File: src/rtl/ro_meas_pkg.sv
// Shared types and default sizing for the ring-oscillator measurement sequencer.
// No logic; constants and the sequencer state encoding only.
// Consumers import with ro_meas_pkg::*.
package ro_meas_pkg;

  localparam int RO_NUM_RO_DEF     = 4;
  localparam int RO_SEL_W_DEF      = 2;
  localparam int RO_GATE_W_DEF     = 16;
  localparam int RO_CNT_W_DEF      = 16;
  localparam int RO_SETTLE_CYC_DEF = 8;

  typedef enum logic [1:0] {
    S_IDLE   = 2'd0,
    S_SETTLE = 2'd1,
    S_GATE   = 2'd2,
    S_RESULT = 2'd3
  } state_t;

endpackage

File: src/rtl/ro_edge_sync.sv
// Two-flop synchronizer for one asynchronous oscillator output, plus rising-edge pulse.
// Latency: an input edge shows up as rise_o two to three clk edges later.
// No backpressure; the pulse is one cycle wide and is free-running.
module ro_edge_sync (
  input  logic clk,
  input  logic rst,
  input  logic ro_i,
  output logic rise_o
);

  logic s1_q, s2_q, prev_q;

  // Metastability chain followed by one history flop for edge detection.
  always_ff @(posedge clk) begin
    if (rst) begin
      s1_q   <= 1'b0;
      s2_q   <= 1'b0;
      prev_q <= 1'b0;
    end else begin
      s1_q   <= ro_i;
      s2_q   <= s1_q;
      prev_q <= s2_q;
    end
  end

  assign rise_o = s2_q & ~prev_q;

endmodule

File: src/rtl/ro_meas_ctrl.sv
// Sequences the ring-oscillator bank: enable one RO, settle, count edges over a gate window.
// Latency: start -> res_valid after 1 + SETTLE_CYC + gate_len cycles (gate_len 0 counts as 1).
// Backpressure: result is held in RESULT until res_ready; the scan pauses while held.
module ro_meas_ctrl
  import ro_meas_pkg::*;
#(
  parameter int NUM_RO     = RO_NUM_RO_DEF,
  parameter int SEL_W      = RO_SEL_W_DEF,
  parameter int GATE_W     = RO_GATE_W_DEF,
  parameter int CNT_W      = RO_CNT_W_DEF,
  parameter int SETTLE_CYC = RO_SETTLE_CYC_DEF
) (
  input  logic              clk,
  input  logic              rst,
  input  logic              start,
  input  logic              scan,
  input  logic [SEL_W-1:0]  sel,
  input  logic [GATE_W-1:0] gate_len,
  input  logic [NUM_RO-1:0] ro_in,
  output logic [NUM_RO-1:0] ro_en,
  output logic              busy,
  output logic              res_valid,
  input  logic              res_ready,
  output logic [CNT_W-1:0]  res_data,
  output logic [SEL_W-1:0]  res_id,
  output logic              res_ovf
);

  localparam logic [SEL_W-1:0]  LAST_IDX  = SEL_W'(NUM_RO - 1);
  localparam logic [GATE_W-1:0] SETTLE_LD = GATE_W'(SETTLE_CYC - 1);

  logic [NUM_RO-1:0] rise;

  genvar g;
  generate
    for (g = 0; g < NUM_RO; g++) begin : g_sync
      ro_edge_sync u_sync (
        .clk    (clk),
        .rst    (rst),
        .ro_i   (ro_in[g]),
        .rise_o (rise[g])
      );
    end
  endgenerate

  state_t            state_q, state_d;
  logic [SEL_W-1:0]  idx_q, idx_d;
  logic              scan_q, scan_d;
  logic [GATE_W-1:0] glen_q, glen_d;
  logic [GATE_W-1:0] tmr_q, tmr_d;
  logic [CNT_W-1:0]  cnt_q, cnt_d;
  logic              ovf_q, ovf_d;
  logic [NUM_RO-1:0] en_q, en_d;
  logic              sel_rise;
  logic [SEL_W-1:0]  sel_cl;

  // Out-of-range single-shot selects fall back to the highest oscillator.
  assign sel_cl = (sel > LAST_IDX) ? LAST_IDX : sel;

  // Pick the edge pulse of the oscillator currently being measured.
  always_comb begin
    sel_rise = 1'b0;
    for (int i = 0; i < NUM_RO; i++) begin
      if (idx_q == SEL_W'(i)) sel_rise = rise[i];
    end
  end

  // Next-state, timers, edge counter and the registered enable for the next cycle.
  always_comb begin
    state_d = state_q;
    idx_d   = idx_q;
    scan_d  = scan_q;
    glen_d  = glen_q;
    tmr_d   = tmr_q;
    cnt_d   = cnt_q;
    ovf_d   = ovf_q;
    en_d    = '0;

    case (state_q)
      S_IDLE: begin
        if (start) begin
          glen_d  = (gate_len == '0) ? GATE_W'(1) : gate_len;
          scan_d  = scan;
          idx_d   = scan ? '0 : sel_cl;
          tmr_d   = SETTLE_LD;
          state_d = S_SETTLE;
        end
      end
      S_SETTLE: begin
        cnt_d = '0;
        ovf_d = 1'b0;
        if (tmr_q == '0) begin
          tmr_d   = glen_q - GATE_W'(1);
          state_d = S_GATE;
        end else begin
          tmr_d = tmr_q - GATE_W'(1);
        end
      end
      S_GATE: begin
        if (sel_rise) begin
          if (cnt_q == '1) ovf_d = 1'b1;
          else             cnt_d = cnt_q + CNT_W'(1);
        end
        if (tmr_q == '0) state_d = S_RESULT;
        else             tmr_d   = tmr_q - GATE_W'(1);
      end
      S_RESULT: begin
        if (res_ready) begin
          if (scan_q && (idx_q < LAST_IDX)) begin
            idx_d   = idx_q + SEL_W'(1);
            tmr_d   = SETTLE_LD;
            state_d = S_SETTLE;
          end else begin
            state_d = S_IDLE;
          end
        end
      end
      default: state_d = S_IDLE;
    endcase

    // Enable is computed from the next state so the flop output tracks the state exactly.
    if ((state_d == S_SETTLE) || (state_d == S_GATE)) begin
      for (int i = 0; i < NUM_RO; i++) begin
        en_d[i] = (idx_d == SEL_W'(i));
      end
    end
  end

  // State and datapath registers; reset drops the enable and any pending result.
  always_ff @(posedge clk) begin
    if (rst) begin
      state_q <= S_IDLE;
      idx_q   <= '0;
      scan_q  <= 1'b0;
      glen_q  <= '0;
      tmr_q   <= '0;
      cnt_q   <= '0;
      ovf_q   <= 1'b0;
      en_q    <= '0;
    end else begin
      state_q <= state_d;
      idx_q   <= idx_d;
      scan_q  <= scan_d;
      glen_q  <= glen_d;
      tmr_q   <= tmr_d;
      cnt_q   <= cnt_d;
      ovf_q   <= ovf_d;
      en_q    <= en_d;
    end
  end

  assign ro_en     = en_q;
  assign busy      = (state_q != S_IDLE);
  assign res_valid = (state_q == S_RESULT);
  assign res_data  = cnt_q;
  assign res_id    = idx_q;
  assign res_ovf   = ovf_q;

endmodule

File: config.mk
export PLATFORM = ihp-sg13g2
export DESIGN_NAME = ro_meas_ctrl
export DESIGN_NICKNAME = d
export VERILOG_FILES = /design/src/rtl/ro_meas_pkg.sv /design/src/rtl/ro_edge_sync.sv /design/src/rtl/ro_meas_ctrl.sv
export SDC_FILE = /design/constraint.sdc
export NUM_CORES = 1
export LEC_CHECK = 0
export ABC_AREA = 1
export BUFFER_PORTS_ARGS = -buffer_cell sg13g2_buf_2
export CAP_MARGIN = 20
export CORE_ASPECT_RATIO = 0.8
export CORE_UTILIZATION = 44
export CTS_CLUSTER_DIAMETER = 30
export CTS_CLUSTER_SIZE = 6
export DETAILED_ROUTE_END_ITERATION = 6
export PLACE_DENSITY = 0.67
export SLEW_MARGIN = 40
export SYNTH_ARGS = -nofsm -noshare
export SYNTH_HDL_FRONTEND = slang
export SYNTH_HIERARCHICAL = 1
export SYNTH_SLANG_ARGS = --single-unit
File: constraint.sdc
create_clock -name clk -period 1.8 [get_ports clk]
set_input_delay 0.18 -clock clk [delete_from_list [all_inputs] [get_ports clk]]
set_output_delay 0.18 -clock clk [all_outputs]
set_load 0.03 [all_outputs]
==> results of run 1 <==
flip-flops by register name (all words and copies together) (netlist names):
register	count
tmr_q	16
scan_q	1
state_q	2
ro_en	4
res_data	16
g_sync.u_sync/s2_q	4
res_ovf	1
g_sync.u_sync/prev_q	4
glen_q	16
res_id	2
g_sync.u_sync/s1_q	4
per-stage QoR:
| stage | hold slack, ps | power, mW | utilization |
|---|---|---|---|
| 6_report | 29.5 | 4.94 | 0.628 |
| 5_1_grt | 5.89 | 5.12 | 0.628 |
| 4_1_cts | 13.0 | 4.83 | 0.590 |
| 3_5_place_dp | 246 | 2.90 | 0.530 |
| 3_3_place_gp | 240 | 2.88 | 0.530 |
| 2_1_floorplan | 233 | 2.74 | - |
timing repair:
| item | CTS | global route |
|---|---|---|
| setup endpoints to repair | 23 | 39 |
| resized for setup | 6 | 65 |
| pin swaps | 3 | 31 |
| setup buffers | 14 | 40 |
cells by family after synthesis:
logic type,count (synthesis),share of synthesized area
AND/OR/NAND/NOR,237,0.294
AO/OA/AOI/OAI,94,0.120
buffers and inverters,92,0.0883
flip-flops,70,0.477
XOR/XNOR,8,0.0161
other,5,0.00504
layer usage:
layer	up-vias	share of wire
Metal4	0	0.021
Metal1	2045	-
Metal5	-	0
Metal2	1661	0.54
Metal3	70	0.44
area by class of cell:
type | instances | share of cell area
clock buffer | 17 | 0.0763
clock inverter | 10 | 0.00554
inverter | 74 | 0.0455
multi-input combinational | 339 | 0.332
sequential | 70 | 0.350
tie | 70 | 0.0517
timing repair buffer | 142 | 0.138
path summary, 6_finish.rpt:
kind | depth (start not counted) | endpoint
max | 16 | res_data[9]$_SDFFE_PP0P_
min | 3 | g_sync[0].u_sync/s1_q$_SDFF_PP0_
max reg2reg | 16 | res_data[9]$_SDFFE_PP0P_
min reg2reg | 2 | g_sync[1].u_sync/s2_q$_SDFF_PP0_
report_power, final:
group | total (mW) | switching [mW] | internal, mW
Combinational | 0.708 | 0.404 | 0.305
Sequential | 2.34 | 0.0704 | 2.27
Clock | 1.89 | 0.551 | 1.34
Total | 4.94 | 1.02 | 3.92
synth_stat cells:
library cell,number
nor2_1,70
nor2_2,32
nand3_1,18
nor3_1,30
nor2b_1,4
o21ai_1,44
nand2_2,5
xor2_1,3
buf_4,4
xnor2_1,5
inv_2,9
a221oi_1,1
nand2b_2,2
a21o_1,2
a21oi_1,47
inv_4,4
inv_1,61
nand2_1,44
nand4_1,8
buf_1,11
tiehi,5
nor4_1,7
buf_8,2
and2_1,3
dfrbpq_1,70
buf_2,1
nor3_2,9
nand2b_1,5
critical path, cell delays in order (launching register included):
cell,delay [ps]
dfrbpq_2,200
nand3_1,150
nor2_2,120
nand2_2,70
nor2_2,80
nand2_2,70
nor2_2,80
nand3_1,130
nor2_2,110
nand2_2,70
nor3_2,110
nand4_1,160
nand2_2,140
inv_4,80
buf_8,90
nor2_2,50
nor3_2,50
==> key figures, run 1 <==
Outcome
  • Status: complete, but fails checks
  • Violated checks: max-fanout violations, negative setup slack

Logic synthesis
  • Register area share after synthesis: 0.477
  • Number of synthesis warnings: 7
  • Yosys top cell by area: dfrbpq_1
  • Netlist cell types: 28
  • Syn Area/Cell: 14.2 µm²
  • Post-synth top area share: 0.477
  • Main area contributors after synthesis: dfrbpq_1 (48%), nor2_1 (7.1%), a21oi_1 (5.9%)
  • Flops & latches, synth: 70
  • Post-Synthesis Cells: 506
  • Post-Syn Area: 7200 µm²

STA
  • Final hold viol count: 0
  • Max Freq: 532 MHz
  • Final slew viol count: 0
  • Final period util: 1.05
  • RSZ-0062 raised after global routing: true
  • Max-fanout violation count: 1
  • Minimum clock period: 1880 ps
  • Final setup skew: 5.94 ps
  • Worst-Margin Slew: 280 ps
  • Slew headroom: 0.888
  • Setup TNS: -907 ps
  • Setup violators final: 18
  • Final setup margin: -81.1 ps

Clock tree
  • Worst-Skew Late Latency: 290 ps
  • Clock Path Buffers: 2
  • Cts bufs inserted: 17
  • H-tree levels: 4
  • CTS tree: built
  • Clock-pin slew on the worst setup and hold paths: 30 ps
  • Root Driver: buf_8
  • Cts hold-fix bufs: 0
  • Clock Sink Count: 70

Finish
  • Fillers: 843
  • Final nets: 741
  • Reg area: 3440 µm²
  • Most frequent cells in the layout: inv_1 (70), tiehi (70), buf_1 (69)
  • Post-route cell area: 9820 µm²
  • Antenna cells: 0
  • Finished Layout Cells: 722
  • Syn-to-layout area delta: 36.4%
  • Share of layout cells above drive strength 1: 0.267
  • Area occupied by multi-input gates: 3260 µm²

Worst setup path
  • WS Path Type: register to register
  • CP Launch Type: register
  • Critical Path AT: 2040 ps
  • R2r setup slk: -80 ps
  • Crit-path max FO: 6
  • Crit path capture type: register
  • Worst Path Required: 1960 ps
  • Reg2reg start: res_data[2]$_SDFFE_PP0P_
  • Crit path from: res_data[2]$_SDFFE_PP0P_

Global routing
  • Metal4 GRT Util: 0
  • Initial antenna violation count: 0
  • Largest net degree at the start of global routing: 17
  • Gr usage total: 0.0703
  • Busiest grt layer: Metal2
  • GR Layer Usage Metal2: 0.166
  • Vias in the first global route: 3699
  • GRT overflow: 0
  • Global-route wire length before repair: 21600 µm
  • Grt Metal3 use: 0.120

Detailed routing
  • Vias per cell: 5.23
  • Final ANT Viol Nets: 0
  • DR vias: 3776
  • DR iter-0 viols: 226
  • Metal3 wire length: 6370 µm
  • WL Metal4: 308 µm
  • Total wire length: 14500 µm
  • Iteration count of the initial detailed-routing pass: 4
  • Metal2 WL: 7790 µm
  • Post-route DRC: 0
  • Routed wire length per instance: 20.0 µm

Floorplanning
  • Die area: 26600 µm²
  • Core ar.: 15600 µm²
  • Initial Util: 0.460
  • Die Width: 178 µm
  • Tap cell count: 0
  • Die Y-Extent: 149 µm
  • IO Pins: 52
  • Row cnt: 29

Place
  • Cell Area, Placed: 8290 µm²
  • Place WS: -33.1 ps
  • Hpwl dp: 10300 µm
  • Placer Congestion: 0.517
  • Placed insts: 649
  • # port buffers: 51

Hold path
  • Worst hold start: ro_in[0]
  • Hold WC Path Type: input port to register

Pwr
  • Pwr/cell area: 503 nW/µm²
  • VDD IR-drop max: 10.9 mV
  • Leak: 421 nW

Flow run
  • MaxCap Viol Count: 0
(Power assumes the default switching activity.)
==> run 2, diff against run 1 <==
- CORE_UTILIZATION: 44 -> 32
- PLACE_DENSITY: 0.67 -> 0.52
- REMOVE_ABC_BUFFERS: not set -> 1
- SYNTH_HIERARCHICAL: 1 -> not set
==> run 2 against run 1 <==
  * The run still ends with max-fanout violations, negative setup slack unresolved
  * Sequential cell count unchanged
  * Highest routed layer unchanged
  * Total power about the same
  * Clock-buffer cell count unchanged
==> key figures, run 2 <==
Outcome
  • Status: complete, but fails checks
  • Violated checks: max-fanout violations, negative setup slack

Flow run
  • MaxCap Viol Count: 0

Floorplanning
  • Tap cell count: 0
  • Die Width: 197 µm
  • Initial Util: 0.335
  • Core ar.: 20200 µm²
  • Row cnt: 33
  • IO Pins: 52
  • Die area: 32500 µm²
  • Die Y-Extent: 165 µm

Detailed routing
  • WL Metal4: 67 µm
  • DR vias: 3469
  • Metal3 wire length: 6410 µm
  • Total wire length: 13600 µm
  • Routed wire length per instance: 20.0 µm
  • Vias per cell: 5.11
  • Metal2 WL: 7110 µm
  • Iteration count of the initial detailed-routing pass: 6
  • Final ANT Viol Nets: 0
  • Post-route DRC: 0
  • DR iter-0 viols: 185

Worst setup path
  • CP Launch Type: register
  • CP Cell Sequence: nor2_2 -> nand4_1 -> nor3_2 -> nand4_1 -> buf_2 -> nor3_2 -> nand4_1 -> buf_2 -> nor2_2 -> nand2_2 -> buf_8 -> o21ai_1 -> nor2_1 -> nor2_1
  • Critical Path AT: 1980 ps
  • FF-to-FF End: tmr_q[6]$_SDFFE_PP0P_
  • R2r setup slk: -2 ps
  • Crit path capture type: register
  • Reg2reg start: tmr_q[1]$_SDFFE_PP0P_
  • Most common cell on crit path: nand4_1
  • Worst Path Required: 1970 ps
  • WS Path Type: register to register
  • Reg2Reg Depth: 14
  • CP max stage cell: dfrbpq_2
  • Crit-path max FO: 8
  • Slowest stage delay, CP: 180 ps

Pwr
  • Pwr/cell area: 534 nW/µm²
  • Leak: 722 nW
  • VDD IR-drop max: 13.4 mV

Logic synthesis
  • Primary FF master, synth: dfrbpq_1
  • Flops & latches, synth: 70
  • Syn Area/Cell: 14.5 µm²
  • Netlist cell types: 27
  • Register area share after synthesis: 0.508
  • Post-Synthesis Cells: 465
  • Number of synthesis warnings: 1
  • Post-Syn Area: 6750 µm²
  • Post-synth top area share: 0.508
  • Synth top cells by count: dfrbpq_1 (70), nor2_1 (70), inv_1 (58)
  • Yosys top cell by area: dfrbpq_1
  • Main area contributors after synthesis: dfrbpq_1 (51%), o21ai_1 (7.7%), nor2_1 (7.5%)

Finish
  • Fin util: 0.458
  • Syn-to-layout area delta: 37.0%
  • Most frequent cells in the layout: tiehi (70), nor2_1 (67), dfrbpq_1 (67), buf_1 (67), inv_1 (65)
  • Commonest non-fill, non-tap cell in the layout: tiehi
  • Final nets: 698
  • Share of layout cells above drive strength 1: 0.199
  • Fillers: 1282
  • Post-route cell area: 9250 µm²
  • Antenna cells: 0

STA
  • Worst-Margin Slew: 322 ps
  • Final slew viol count: 0
  • Final period util: 1.00
  • Final setup skew: 7.93 ps
  • Final setup margin: -2.33 ps
  • Setup violators final: 1
  • Max-fanout violation count: 1
  • Smallest hold slack: 35.3 ps
  • Final hold viol count: 0
  • Max Freq: 555 MHz
  • RSZ-0062 raised after global routing: true
  • Setup TNS: -2.33 ps
  • Minimum clock period: 1800 ps
  • Slew headroom: 0.872

Global routing
  • Largest net degree at the start of global routing: 17
  • Initial antenna violation count: 0
  • Vias in the first global route: 3668
  • Gr usage total: 0.0589
  • Global-route wire length before repair: 21800 µm
  • GRT overflow: 0

Hold path
  • Worst hold start: ro_in[3]
  • Hold path depth: 2
  • WHS Endpoint: g_sync[3].u_sync.s1_q$_SDFF_PP0_
  • Hold WC Path Type: input port to register

Clock tree
  • Cts bufs inserted: 17
  • Clock-pin slew on the worst setup and hold paths: 30 ps
  • CTS tree: built
  • Clock Path Buffers: 2
  • Clock Sink Count: 70
  • Root Driver: buf_8
  • H-tree levels: 4
  • Cts hold-fix bufs: 0
  • Worst-Skew Late Latency: 300 ps

Place
  • Hpwl dp: 10400 µm
  • # port buffers: 51
  • Cell Area, Placed: 7990 µm²
  • Placer Congestion: 0.509
==> run 2: cell count changes after synthesis, moves of 8 or more <==
cell / delta
o21ai_1: +13
nand2_1: +10
nor3_1: -18
nor2b_1: +14
nor2_2: -28
inv_2: -8
==> run 2: how the worst max path moves through the flow <==
stage / from / to / slack, ps / cells after the start
2_1_floorplan: res_data[0]$_SDFFE_PP0P_ / res_data[1]$_SDFFE_PP0P_ / -250 / 17
3_3_place_gp: tmr_q[1]$_SDFFE_PP0P_ / tmr_q[6]$_SDFFE_PP0P_ / -7 / 13
3_5_place_dp: res_data[1]$_SDFFE_PP0P_ / res_data[6]$_SDFFE_PP0P_ / -80 / 18
4_1_cts: tmr_q[1]$_SDFFE_PP0P_ / tmr_q[6]$_SDFFE_PP0P_ / -10 / 14
5_1_grt: tmr_q[1]$_SDFFE_PP0P_ / tmr_q[6]$_SDFFE_PP0P_ / -200 / 14
6_report: tmr_q[1]$_SDFFE_PP0P_ / tmr_q[6]$_SDFFE_PP0P_ / -2 / 14
==> run 2: report_power, final <==
group          switching, mW  internal, mW  total (mW)
logic                  0.419         0.295       0.714
registers             0.0520          2.26        2.31
clock network          0.568          1.34        1.91
total                   1.04          3.90        4.94
==> run 2: routing by layer <==
layer / vias up / global-route usage / share of wire
Metal1: 1934 / - / -
Metal2: 1509 / 0.139 / 0.52
Metal3: 26 / 0.101 / 0.47
Metal4: 0 / 0 / 0.0049
Metal5: - / 0 / 0
==> run 2: critical path, delay by kind of cell (launching register included) <==
family,cells,cell delay [ps]
AND/OR/NAND/NOR,10,1010
flip-flops,1,180
buffers and inverters,3,340
AO/OA/AOI/OAI,1,130
==> run 2: metrics by stage <==
| stage | cells | worst slack (ps) | total power [mW] |
|---|---|---|---|
| after floorplan | 518 | -246 | 2.70 |
| after global routing | 679 | -203 | 5.16 |
| after global placement | 622 | -7.22 | 2.93 |
| final | 679 | -2.33 | 4.94 |
| after CTS | 656 | -13.7 | 4.90 |
| after detailed placement | 622 | -75.6 | 2.94 |
==> run 2: cell families after synthesis <==
group / count (synthesis) / share of synthesized area
flip-flops: 70 / 0.508
buffers and inverters: 75 / 0.0728
AND/OR/NAND/NOR: 203 / 0.253
AO/OA/AOI/OAI: 107 / 0.145
XOR/XNOR: 9 / 0.0194
other: 1 / 0.00108
==> run 2: repair_timing <==
action	4_1_cts	5_1_grt
setup buffers	7	24
resized for setup	3	48
endpoints found under the setup margin	18	34
pin swaps	4	23
endpoints found under the hold margin	0	0
==> run 2: layout make-up <==
type,instances,area [µm²],share of cell area
multi-input cells,319,2970,0.321
repair buffers,134,1200,0.129
clock buffers,17,749,0.0810
inverters,59,332,0.0359
tie cells,70,508,0.0549
clock inverters,10,54.4,0.00589
flip-flops and latches,70,3430,0.371
==> run 3, diff against run 2 <==
- SETUP_SLACK_MARGIN: not set -> 0.1
- TNS_END_PERCENT: not set -> 1
==> run 3 against run 2 <==
  * The flow finishes with violations (max-fanout violations)
  * Maximum frequency rose by 0.89%
  * Combinational power fell by 5.9%
  * Sequential cell count did not move
  * Core utilization fell by 0.89 points
  * Largest power group unchanged
  * Cell area fell by 1.9%
  * Cell count fell by 2.4%
  * Clock-buffer cell count did not move
  * Die area did not move
  * Critical endpoint unchanged
  * Clock power barely moved
  * Hold slack improved by 0.57 ps
==> key figures, run 3 (same netlist as run 2, synthesis figures left out) <==
Place
  • # port buffers: 51
  • Placed insts: 622
  • Cell Area, Placed: 7990 µm²
  • Hpwl dp: 10400 µm
  • Placer Congestion: 0.509

Finish
  • Most frequent cells in the layout: tiehi (70), nor2_1 (69), dfrbpq_1 (66)
  • Share of layout cells above drive strength 1: 0.192
  • Antenna cells: 0
  • Fillers: 1285
  • Commonest non-fill, non-tap cell in the layout: tiehi
  • Finished Layout Cells: 663
  • Syn-to-layout area delta: 34.4%
  • Post-route cell area: 9070 µm²
  • Final nets: 682

Global routing
  • Gr usage total: 0.0592
  • Vias in the first global route: 3678
  • Largest net degree at the start of global routing: 17
  • GRT overflow: 0
  • Initial antenna violation count: 0
  • Global-route wire length before repair: 21900 µm

STA
  • Max-fanout violation count: 1
  • Final hold viol count: 0
  • RSZ-0062 raised after global routing: true
  • Smallest hold slack: 35.8 ps
  • Final period util: 0.992
  • Minimum clock period: 1790 ps
  • Max Freq: 560 MHz
  • Slew headroom: 0.875
  • Final setup skew: 7.93 ps
  • Setup violators final: 0
  • Final slew viol count: 0
  • Worst-Margin Slew: 313 ps

Floorplanning
  • Die Width: 197 µm
  • Die area: 32500 µm²
  • Core ar.: 20200 µm²
  • Initial Util: 0.335
  • IO Pins: 52
  • Die Y-Extent: 165 µm
  • Tap cell count: 0
  • Row cnt: 33

Worst setup path
  • R2r setup slk: 10 ps
  • Crit path capture type: register
  • Worst Path Required: 1970 ps
  • Crit-path max FO: 8
  • Critical Path AT: 1960 ps
  • CP Launch Type: register
  • WS Path Type: register to register

Clock tree
  • Clock Path Buffers: 2
  • Clock-pin slew on the worst setup and hold paths: 30 ps
  • Cts hold-fix bufs: 0
  • Worst-Skew Late Latency: 300 ps
  • Clock Sink Count: 70
  • Root Driver: buf_8
  • CTS tree: built
  • Cts bufs inserted: 17
  • H-tree levels: 4

Detailed routing
  • Post-route DRC: 0
  • DR vias: 3393
  • DR iter-0 viols: 153
  • Vias per cell: 5.12
  • Final ANT Viol Nets: 0
  • Total wire length: 13200 µm
  • Routed wire length per instance: 19.9 µm
  • Iteration count of the initial detailed-routing pass: 4

Hold path
  • Hold WC Path Type: input port to register

Outcome
  • Violated checks: max-fanout violations
  • Status: complete, but fails checks

Pwr
  • Pwr Total: 4.90 mW
  • Pwr/cell area: 540 nW/µm²
  • VDD IR-drop max: 13.2 mV
  • Leak: 731 nW

Flow run
  • MaxCap Viol Count: 0
-- run 3: through the flow --
step / TNS [ps] / util / setup slack (ps)
2_1_floorplan: -3440 / - / -246
3_3_place_gp: -7.22 / 0.396 / -7.22
3_5_place_dp: -556 / 0.396 / -75.6
4_1_cts: -13.7 / 0.444 / -13.7
5_1_grt: -3430 / 0.449 / -197
6_report: 0 / 0.449 / 13.6
-- run 3: worst max-delay path, cell delays in order (launching register included) --
cell and delay, ps:
dfrbpq_2 180, nor2_2 60, nand4_1 150, nor3_2 140
nand4_1 110, buf_2 110, nor3_2 120, nand4_1 130
buf_2 110, nor2_2 90, nand2_2 110, buf_8 120
o21ai_1 130, nor2_1 60, nor2_1 50
-- run 3: final timing paths --
| kind | to | cells past startpoint | startpoint |
|---|---|---|---|
| worst min register to register | g_sync[1].u_sync.s2_q$_SDFF_PP0_ | 1 | g_sync[1].u_sync.s1_q$_SDFF_PP0_ |
| worst max-delay path | tmr_q[6]$_SDFFE_PP0P_ | 14 | tmr_q[1]$_SDFFE_PP0P_ |
| worst max register to register | tmr_q[6]$_SDFFE_PP0P_ | 14 | tmr_q[1]$_SDFFE_PP0P_ |
| worst min-delay path | g_sync[3].u_sync.s1_q$_SDFF_PP0_ | 2 | ro_in[3] |
-- run 3: routing by layer --
layer / track usage / up-vias / routed length [µm] / part of all wire
Metal5: 0 / - / 0 / 0
Metal4: 0 / 0 / 58 / 0.0044
Metal3: 0.102 / 14 / 6390 / 0.48
Metal2: 0.139 / 1478 / 6750 / 0.51
Metal1: - / 1901 / - / -
-- run 3: layout make-up --
class                           instances  area [µm²]  area share
Sequential cell                        70        3440       0.379
Multi-Input combinational cell        319        2940       0.324
Timing Repair Buffer                  118        1050       0.116
Clock buffer                           17         749      0.0826
Tie cell                               70         508      0.0560
Inverter                               59         328      0.0362
Clock inverter                         10        54.4     0.00600
-- run 3: repair_timing --
| action | in CTS | in global routing |
|---|---|---|
| endpoints found under the hold margin | 0 | 0 |
| endpoints found under the setup margin | 29 | 39 |
| resized for setup | 24 | 16 |
| setup buffers | 7 | 7 |
| pin swaps | 11 | 13 |
-- run 3: where the power goes --
part	internal [mW]	total (mW)	switching (mW)
Combinational	0.267	0.672	0.404
Clock	1.34	1.91	0.569
Sequential	2.26	2.31	0.0511
Total	3.87	4.90	1.02
